## config.mk

```make
export PLATFORM = asap7
export DESIGN_NAME = rap16_vl_ctrl
export DESIGN_NICKNAME = d
export VERILOG_FILES = /design/src/rtl/rap_pkg.sv /design/src/rtl/rap16_2.sv /design/src/rtl/rap_err_det.sv /design/src/rtl/rap16_vl_ctrl.sv
export SDC_FILE = /design/constraint.sdc
export NUM_CORES = 1
export LEC_CHECK = 0
export BUFFER_PORTS_ARGS = -buffer_cell BUFx3_ASAP7_75t_R
export CAP_MARGIN = 15
export CORE_MARGIN = 1.2
export CORE_UTILIZATION = 45
export CORNER = BC
export CTS_CLUSTER_SIZE = 16
export DETAILED_ROUTE_END_ITERATION = 10
export GPL_TIMING_DRIVEN = 1
export PLACE_DENSITY = 0.64
export SKIP_LAST_GASP = 1
export SLEW_MARGIN = 20
export SYNTH_ARGS = -nofsm -noshare
export SYNTH_HDL_FRONTEND = slang
export SYNTH_SLANG_ARGS = --single-unit
```

## constraint.sdc

```tcl
# times in ps, capacitances in fF
create_clock -name clk -period 330 [get_ports clk]
set_clock_uncertainty 15 [all_clocks]
set_input_delay 16.5 -clock clk [delete_from_list [all_inputs] [get_ports clk]]
set_output_delay 16.5 -clock clk [all_outputs]
set_load 5 [all_outputs]
```

## src/rtl/rap_pkg.sv

```systemverilog
// ----------------------------------------------------------------------------
// rap_pkg
// Shared definitions for the rapNN_k approximate-adder controller family.
//   RAP_W   : operand width of the rap16 adders
//   state_t : controller state encoding (IDLE/EVAL/FIX/DONE)
//   mode_t  : accuracy-mode encoding sampled with each operand pair
// ----------------------------------------------------------------------------
package rap_pkg;

    localparam int unsigned RAP_W = 16;

    typedef enum logic [1:0] {
        IDLE = 2'b00,
        EVAL = 2'b01,
        FIX  = 2'b10,
        DONE = 2'b11
    } state_t;

    typedef enum logic [1:0] {
        MODE_APPROX  = 2'b00,
        MODE_CORRECT = 2'b01,
        MODE_EXACT   = 2'b10,
        MODE_RSVD    = 2'b11
    } mode_t;

endpackage

```

## src/rtl/rap16_2.sv

```systemverilog
// ----------------------------------------------------------------------------
// rap16_2
// 16-bit approximate adder. The carry into each bit is built from only the
// three generate terms directly below it; longer propagate chains are cut.
//   a, b : operands
//   sum  : 17-bit approximate sum (bit 16 is the approximate carry out)
// ----------------------------------------------------------------------------
module rap16_2 (
    input  logic [15:0] a,
    input  logic [15:0] b,
    output logic [16:0] sum
);

    logic [15:0] g;
    logic [15:0] p;
    logic [17:0] gx;   // g shifted up by two, zero padded below bit 0
    logic [17:0] px;
    logic [16:0] c;

    always_comb begin
        g  = a & b;
        p  = a ^ b;
        gx = {g, 2'b00};
        px = {p, 2'b00};
        c  = '0;
        // gx[i+1] = g[i-1], gx[i] = g[i-2], gx[i-1] = g[i-3]
        for (int unsigned i = 1; i <= 16; i++) begin
            c[i] = gx[i+1]
                 | (px[i+1] & gx[i])
                 | (px[i+1] & px[i] & gx[i-1]);
        end
        sum = {c[16], p ^ c[15:0]};
    end

endmodule

```

## src/rtl/rap_err_det.sv

```systemverilog
// ----------------------------------------------------------------------------
// rap_err_det
// Conservative error detector for the rap16_2 approximate adder. Fires when
// three adjacent propagate bits line up, which is the only situation in which
// the truncated lookahead can lose a carry term.
//   a, b : operands (RAP_W bits)
//   det  : 1 = approximate sum may differ from the exact sum
// ----------------------------------------------------------------------------
module rap_err_det
    import rap_pkg::*;
(
    input  logic [RAP_W-1:0] a,
    input  logic [RAP_W-1:0] b,
    output logic             det
);

    logic [RAP_W-1:0] p;

    always_comb begin
        p   = a ^ b;
        det = 1'b0;
        for (int unsigned i = 3; i < RAP_W; i++) begin
            det = det | (p[i] & p[i-1] & p[i-2]);
        end
    end

endmodule

```

## src/rtl/rap16_vl_ctrl.sv

```systemverilog
// ----------------------------------------------------------------------------
// rap16_vl_ctrl
// Variable-latency controller around rap16_2. Registers one operand pair per
// transaction, evaluates the approximate sum, and depending on mode either
// returns it (flagging a possible error) or spends one extra cycle on an exact
// add. Keeps saturating completed/corrected transaction counters.
//   clk, rst            : clock, asynchronous active-high reset
//   in_valid/in_ready   : operand handshake, a/b/mode sampled on accept
//   a, b, mode          : operands and accuracy mode (11 behaves as 01)
//   out_valid/out_ready : result handshake
//   sum, err_flag       : result and approximate-and-detected flag
//   cnt_clr             : synchronous clear of both counters (wins over +1)
//   op_cnt, fix_cnt     : completed / corrected transaction counts
// ----------------------------------------------------------------------------
module rap16_vl_ctrl
    import rap_pkg::*;
#(
    parameter int unsigned W  = 16,
    parameter int unsigned CW = 16
) (
    input  logic          clk,
    input  logic          rst,
    input  logic          in_valid,
    output logic          in_ready,
    input  logic [W-1:0]  a,
    input  logic [W-1:0]  b,
    input  logic [1:0]    mode,
    output logic          out_valid,
    input  logic          out_ready,
    output logic [W:0]    sum,
    output logic          err_flag,
    input  logic          cnt_clr,
    output logic [CW-1:0] op_cnt,
    output logic [CW-1:0] fix_cnt
);

    state_t        state_q, state_d;
    logic [W-1:0]  a_q, b_q;
    mode_t         mode_q;
    logic [W:0]    sum_q;
    logic          err_q;
    logic          fix_q;
    logic [CW-1:0] op_cnt_q, fix_cnt_q;

    logic [W:0]    approx;
    logic [W:0]    exact;
    logic          det;
    logic          accept;
    logic          out_hs;

    rap16_2 u_add (
        .a   (a_q),
        .b   (b_q),
        .sum (approx)
    );

    rap_err_det u_det (
        .a   (a_q),
        .b   (b_q),
        .det (det)
    );

    assign exact  = {1'b0, a_q} + {1'b0, b_q};
    assign accept = in_valid & in_ready;
    assign out_hs = out_valid & out_ready;

    // State register
    always_ff @(posedge clk or posedge rst) begin
        if (rst) state_q <= IDLE;
        else     state_q <= state_d;
    end

    // Next-state logic
    always_comb begin
        state_d = state_q;
        case (state_q)
            IDLE: if (accept) state_d = EVAL;
            EVAL: begin
                if (mode_q == MODE_EXACT || (mode_q == MODE_CORRECT && det))
                    state_d = FIX;
                else
                    state_d = DONE;
            end
            FIX:  state_d = DONE;
            DONE: if (out_ready) state_d = IDLE;
            default: state_d = IDLE;
        endcase
    end

    // Handshake outputs
    always_comb begin
        in_ready  = (state_q == IDLE);
        out_valid = (state_q == DONE);
    end

    // Operand capture and result registers
    always_ff @(posedge clk or posedge rst) begin
        if (rst) begin
            a_q    <= '0;
            b_q    <= '0;
            mode_q <= MODE_APPROX;
            sum_q  <= '0;
            err_q  <= 1'b0;
            fix_q  <= 1'b0;
        end else begin
            if (accept) begin
                a_q    <= a;
                b_q    <= b;
                // Reserved encoding folded to detect-and-correct at capture
                mode_q <= (mode_t'(mode) == MODE_RSVD) ? MODE_CORRECT : mode_t'(mode);
                fix_q  <= 1'b0;
            end
            if (state_q == EVAL && state_d == DONE) begin
                sum_q <= approx;
                err_q <= (mode_q == MODE_APPROX) & det;
            end
            if (state_q == FIX) begin
                sum_q <= exact;
                err_q <= 1'b0;
                fix_q <= 1'b1;
            end
        end
    end

    // Saturating statistics counters
    always_ff @(posedge clk or posedge rst) begin
        if (rst) begin
            op_cnt_q  <= '0;
            fix_cnt_q <= '0;
        end else if (cnt_clr) begin
            op_cnt_q  <= '0;
            fix_cnt_q <= '0;
        end else if (out_hs) begin
            if (op_cnt_q != '1)
                op_cnt_q <= op_cnt_q + CW'(1);
            if (fix_q && fix_cnt_q != '1)
                fix_cnt_q <= fix_cnt_q + CW'(1);
        end
    end

    assign sum      = sum_q;
    assign err_flag = err_q;
    assign op_cnt   = op_cnt_q;
    assign fix_cnt  = fix_cnt_q;

endmodule

```

== Word level (Yosys, flattened, before mapping) ==
Index checks and enable logic that the tools add are counted.
W data, S select, Z words.

* Register bits after elaboration: 87
* Input port bits: 39

* Add/subtract/negate cells: 3
* Eq/ne operators: 9
* Multiplexer cells: 17
* Bitwise logic cells: 103
* Reduce and logical (&&, ||, !) cells: 13

{| class="wikitable"
|+ Operator list
! operator !! count
|-
| $mux W16 || 6
|-
| $and A1 B1 Y1 || 59
|-
| $or A1 B1 Y1 || 41
|-
| $mux W17 || 2
|-
| $add A16 B1 Y16 const B || 2
|-
| $ne A16 B16 Y1 const B || 2
|-
| $xor A16 B16 Y16 || 2
|-
| $add A16 B16 Y17 || 1
|-
| $and A16 B16 Y16 || 1
|-
| $eq A2 B2 Y1 const B || 5
|-
| $reduce_bool A2 Y1 || 5
|-
| $pmux W2 S4 || 1
|-
| $mux W2 || 3
|-
| $mux W1 || 5
|-
| $eq A2 B1 Y1 const B || 2
|-
| $logic_not A2 Y1 || 2
|-
| $reduce_and A2 Y1 || 2
|-
| $logic_and A1 B1 Y1 || 3
|-
| $logic_or A1 B1 Y1 || 1
|}

== Longest topological paths before layout ==
* Depth after elaboration: 23
* Depth in mapped cells: 10
* Depth with buffers taken out: 9

== By module ==
Synthesis repeated with hierarchy kept, for this count alone.

* Cell total of the unflattened synthesis: 670
* Area total of the unflattened synthesis: 94.041 um2

{| class="wikitable"
|+ Modules (own cells, without submodules)
! module !! times used !! cells an instance !! area an instance (um2) !! seq. area each (um2)
|-
| rap16_vl_ctrl || 1 || 537 || 75.510 || 32.980
|-
| rap16_2 || 1 || 109 || 15.119 || 0.000
|-
| rap_err_det || 1 || 24 || 3.412 || 0.000
|}

== Worst setup path after synthesis ==
No wires, ideal clock.

* Path type: reg-to-reg
* Start: reg b_q[1]
* End: reg sum_q[16] (netlist: sum[16])
* Data arrival time: 232.6 ps
* Path slack: 67.0 ps
* Stages on the path, launching flop included: 10
* Buffers on the path: 0
* Cells stage by stage: DFFASRHQNx1 -> INVx1 -> FAx1 -> MAJx2 -> MAJx2 -> OA21x2 -> OA211x2 -> OA211x2 -> OR3x1 -> AOI22x1

* Word-level cells in the longest chain between the ends: 21
* Elaborated cells on any way between the ends: 23
* Classes of those cells: add/sub (1); eq/ne (1); mux (3); bitwise (14); reduce/logical (4)

{| class="wikitable"
|+ RTL lines
! what !! line !! RTL
|-
| from (decl) || rap16_vl_ctrl.sv:38 || <nowiki>logic [W-1:0] a_q, b_q;</nowiki>
|-
| from (signal assigned) || rap16_vl_ctrl.sv:100 || <nowiki>b_q <= '0;</nowiki>
|-
| from (signal assigned) || rap16_vl_ctrl.sv:108 || <nowiki>b_q <= b;</nowiki>
|-
| $xor A16 B16 Y16 || rap_err_det.sv:20 || <nowiki>p = a ^ b;</nowiki>
|-
| $and A1 B1 Y1 || rap_err_det.sv:23 || <nowiki>det = det | (p[i] & p[i-1] & p[i-2]);</nowiki>
|-
| $or A1 B1 Y1 (12 in a row) || rap_err_det.sv:23 ||
|-
| $logic_and A1 B1 Y1 || rap16_vl_ctrl.sv:79 || <nowiki>if (mode_q == MODE_EXACT || (mode_q == MODE_CORRECT && det))</nowiki>
|-
| $logic_or A1 B1 Y1 || rap16_vl_ctrl.sv:79 ||
|-
| $mux W1 || rap16_vl_ctrl.sv:79 ||
|-
| $pmux W2 S4 || rap16_vl_ctrl.sv:76 || <nowiki>case (state_q)</nowiki>
|-
| $eq A2 B2 Y1 || rap16_vl_ctrl.sv:113 || <nowiki>if (state_q == EVAL && state_d == DONE) begin</nowiki>
|-
| $logic_and A1 B1 Y1 || rap16_vl_ctrl.sv:113 ||
|-
| $reduce_bool A2 Y1 (no source line) || - ||
|-
| to (signal assigned) || rap16_vl_ctrl.sv:114 || <nowiki>sum_q <= approx;</nowiki>
|-
| to (signal assigned) || rap16_vl_ctrl.sv:118 || <nowiki>sum_q <= exact;</nowiki>
|-
| to (decl) || rap16_vl_ctrl.sv:40 || <nowiki>logic [W:0] sum_q;</nowiki>
|}

Parallel ways exist; a longest one is shown, timed or not.
A chain may end at the register's enable or synchronous reset.

== Final worst setup path ==
Same ends and word-level chain as after synthesis.

==> flow_summary.json <==
{
  "outcome": "finished clean",
  "crit_path_end_kind": "flip-flop",
  "synth_area_per_cell_um2": 0.144,
  "setup_viol": 0,
  "cts_sinks": 87,
  "cts_max_level": 3,
  "yosys_warnings": 1,
  "ys_async_sr_fraction_pct": 100,
  "pin_count": 91,
  "busiest_layer": "M2",
  "die_y_um": 15.5,
  "globalplace.congestion": 0.538,
  "area_delta_synth_final_pct": 33.3,
  "cp_data_required_time_ps": 349,
  "first_iter_violations": 153,
  "grt_use_m2_pct": 17.9,
  "synth_area_leaders": "DFFASRHQNx1 43%, OA21x2 8.6%, XNOR2x2 6.9%, NAND2x1 6.3%, INVx1 3.5%",
  "cts_tree": "done",
  "synth_area_um2": 76.7,
  "place_area_um2": 90.0,
  "cts_root_buf": "BUFx4",
  "worst_pin_slew_ps": 160,
  "synthCells": 532,
  "first_pass_iters": 4,
  "ys_seq_area_share_pct": 43.0,
  "first_global_vias": 5653,
  "crit_path_max_fanout": 5,
  "ctsLongestPathBuffers": 2,
  "setup_tns_ps": 0,
  "worstSetupStartpoint": "b_q[1]",
  "min-delay-path-class": "in -> reg",
  "start_util_pct": 46.5,
  "critPathArrivalTime_ps": 297,
  "drc_errors": 0,
  "drive_gt1_share_pct": 52.7,
  "drv_cap": 0,
  "vias": 5894,
  "cpPeakStageDelay_ps": 54,
  "path_clk_slew_ps": 19,
  "numCtsBuffers": 9,
  "setup.worst_path.class": "reg -> reg",
  "grt_max_degree": 46,
  "path_cells": "INVx1 -> FAx1 -> MAJx2 -> MAJx2 -> OA21x2 -> OA211x2 -> OA211x2 -> OR3x1 -> AOI22x1",
  "use_m3_pct": 16.6,
  "startpoint_type": "flip-flop",
  "synthDistinctLibCells": 39,
  "design_area_um2": 102,
  "grt_use_m4_pct": 2.35,
  "antenna_left": 0,
  "total_leakage_power_nw": 57.8,
  "dieArea_um2": 239,
  "relSlewSlack_pct": 49.9,
  "coreArea_um2": 165,
  "grt_pass1_wl_um": 2620,
  "period_needed_ps": 278,
  "fmax_mhz": 3600,
  "yosysTopAreaCell": "DFFASRHQNx1",
  "pre_cts_slack_ps": 56.0,
  "ys.flop_type": "DFFASRHQNx1",
  "track_usage_pct": 8.18,
  "rows": 47,
  "hold_violations": 0,
  "period_share_pct": 84.2,
  "synth_top_area_share_pct": 43.0,
  "nets": 891,
  "wirelength_um": 1590,
  "synth_seq_cells": 87,
  "viasPerCell": 6.21,
  "post_drt_wl_per_cell_um": 1.67,
  "fillers": 885,
  "grt_setup_unrepaired": "false",
  "power_density_nw_per_um2": 26600,
  "slowest_stage": "DFFASRHQNx1",
  "die_w_um": 15.5,
  "hpwl_um": 1120,
  "gr-total-overflow": 0,
  "reg2reg_from": "b_q[1]",
  "finalWorstSetupSlack_ps": 52.2,
  "peakVddDrop_uv": 8370,
  "clkLatencyLatePin_ps": 49,
  "min_from": "mode[0]",
  "antennaDiodeCount": 0,
  "port_buffers": 90,
  "slew_viol_final": 0
}
-- routing by layer --
layer / vias to the layer above / wire (µm)
M1: 2314 / -
M2: 3256 / 610
M3: 264 / 787
M4: 60 / 120
M5: 0 / 67
M6: 0 / 0
M7: - / 0
-- sequential cells by signal, summed over array words and instances, names as in the netlist --
name and cells:
fix_q 1, state_q 2, err_flag 1, mode_q 2
sum 17, fix_cnt 16, b_q 16, op_cnt 16
a_q 16
-- critical path: cells and delay by family, from the launching register on --
family,cells,cell delay (ps)
compound gates,4,79
fa+ha+maj,3,72
flops,1,54
simple gates,1,22
buf+inv,1,20
-- per-stage QoR --
stage                     utilization, %  power, W  instances  hold slack, ps
after floorplan                        -   0.00220        618           -4.47
after global placement              54.5   0.00236        787            11.4
after detailed placement            54.5   0.00237        787            11.5
after CTS                           61.8   0.00272        947          0.0183
after global routing                61.9   0.00281        949           0.774
final                               61.9   0.00272        949            2.28
-- kinds of logic (layout without fill, tap and decap cells) --
group | Yosys count | in the layout | share of synthesized area (%)
compound gates | 128 | 128 | 18.2
xor+xnor | 48 | 48 | 10.1
fa+ha+maj | 14 | 14 | 2.49
buf+inv | 82 | 319 | 5.95
flops | 87 | 87 | 43.0
other cells | 1 | 87 | 0.0570
simple gates | 172 | 172 | 20.3
-- power by group --
part           leakage (nW)  internal [W]  switching [W]
registers              9.97      0.000539       0.000173
clock network          1.18      0.000101       0.000133
logic                  46.7       0.00101       0.000759
-- what timing repair did --
item | in CTS | in global routing
setup endpoints to repair | 0 | 0
gates resized for setup | 0 | 0
hold endpoints to repair | 83 | 2
hold buffers | 145 | 2
setup buffers | 0 | 0
-- cell usage in the layout (no fill, tap or decap), types with 2 or more instances in the layout --
cell / Yosys / routed
AND2x2: 24 / 24
AND3x1: 16 / 16
AND4x1: 3 / 3
AO21x1: 22 / 22
AOI21x1: 5 / 5
AOI22x1: 2 / 2
BUFx2: 13 / 148
BUFx3: 4 / 91
BUFx4: 0 / 9
BUFx6f: 2 / 4
BUFx8: 0 / 2
DFFASRHQNx1: 87 / 87
INVx1: 62 / 61
INVx3: 0 / 3
MAJx2: 13 / 13
NAND2x1: 55 / 54
NOR2x1: 8 / 8
OA211x2: 9 / 9
OA21x2: 65 / 65
OA22x2: 4 / 4
OAI21x1: 14 / 14
OR2x2: 22 / 22
OR3x1: 27 / 27
OR3x2: 2 / 2
OR4x1: 6 / 6
OR5x1: 6 / 6
TIEHIx1: 1 / 87
XNOR2x2: 33 / 33
XOR2x2: 14 / 14
-- path summary, 6_finish.rpt --
kind / end / slack (ps) / cells after the start
max: sum[16] / 52 / 9
min: mode_q[0] / 2 / 5
max reg2reg: sum[16] / 52 / 9
min reg2reg: sum[16] / 24 / 1
max in group asynchronous: sum[0] / 211 / 5
min in group asynchronous: fix_cnt[10] / 3 / 4
-- cell type report --
cell class	instances	area, µm²	area share, %
clock buffers	12	1.34	1.31
inverters	62	2.73	2.67
tie cells	87	3.81	3.72
flip-flops and latches	87	33.0	32.2
well taps	94	2.74	2.68
repair buffers	242	19.3	18.8
clock inverters	3	0.219	0.214
multi-input cells	362	39.2	38.3
-- Yosys cell counts (14+ instances only) --
library cell	count
OR3x1	27
OAI21x1	14
XOR2x2	14
INVx1	62
AO21x1	22
AND3x1	16
AND2x2	24
OR2x2	22
DFFASRHQNx1	87
OA21x2	65
XNOR2x2	33
NAND2x1	55
Note: power is estimated with default switching activity, not from simulation.
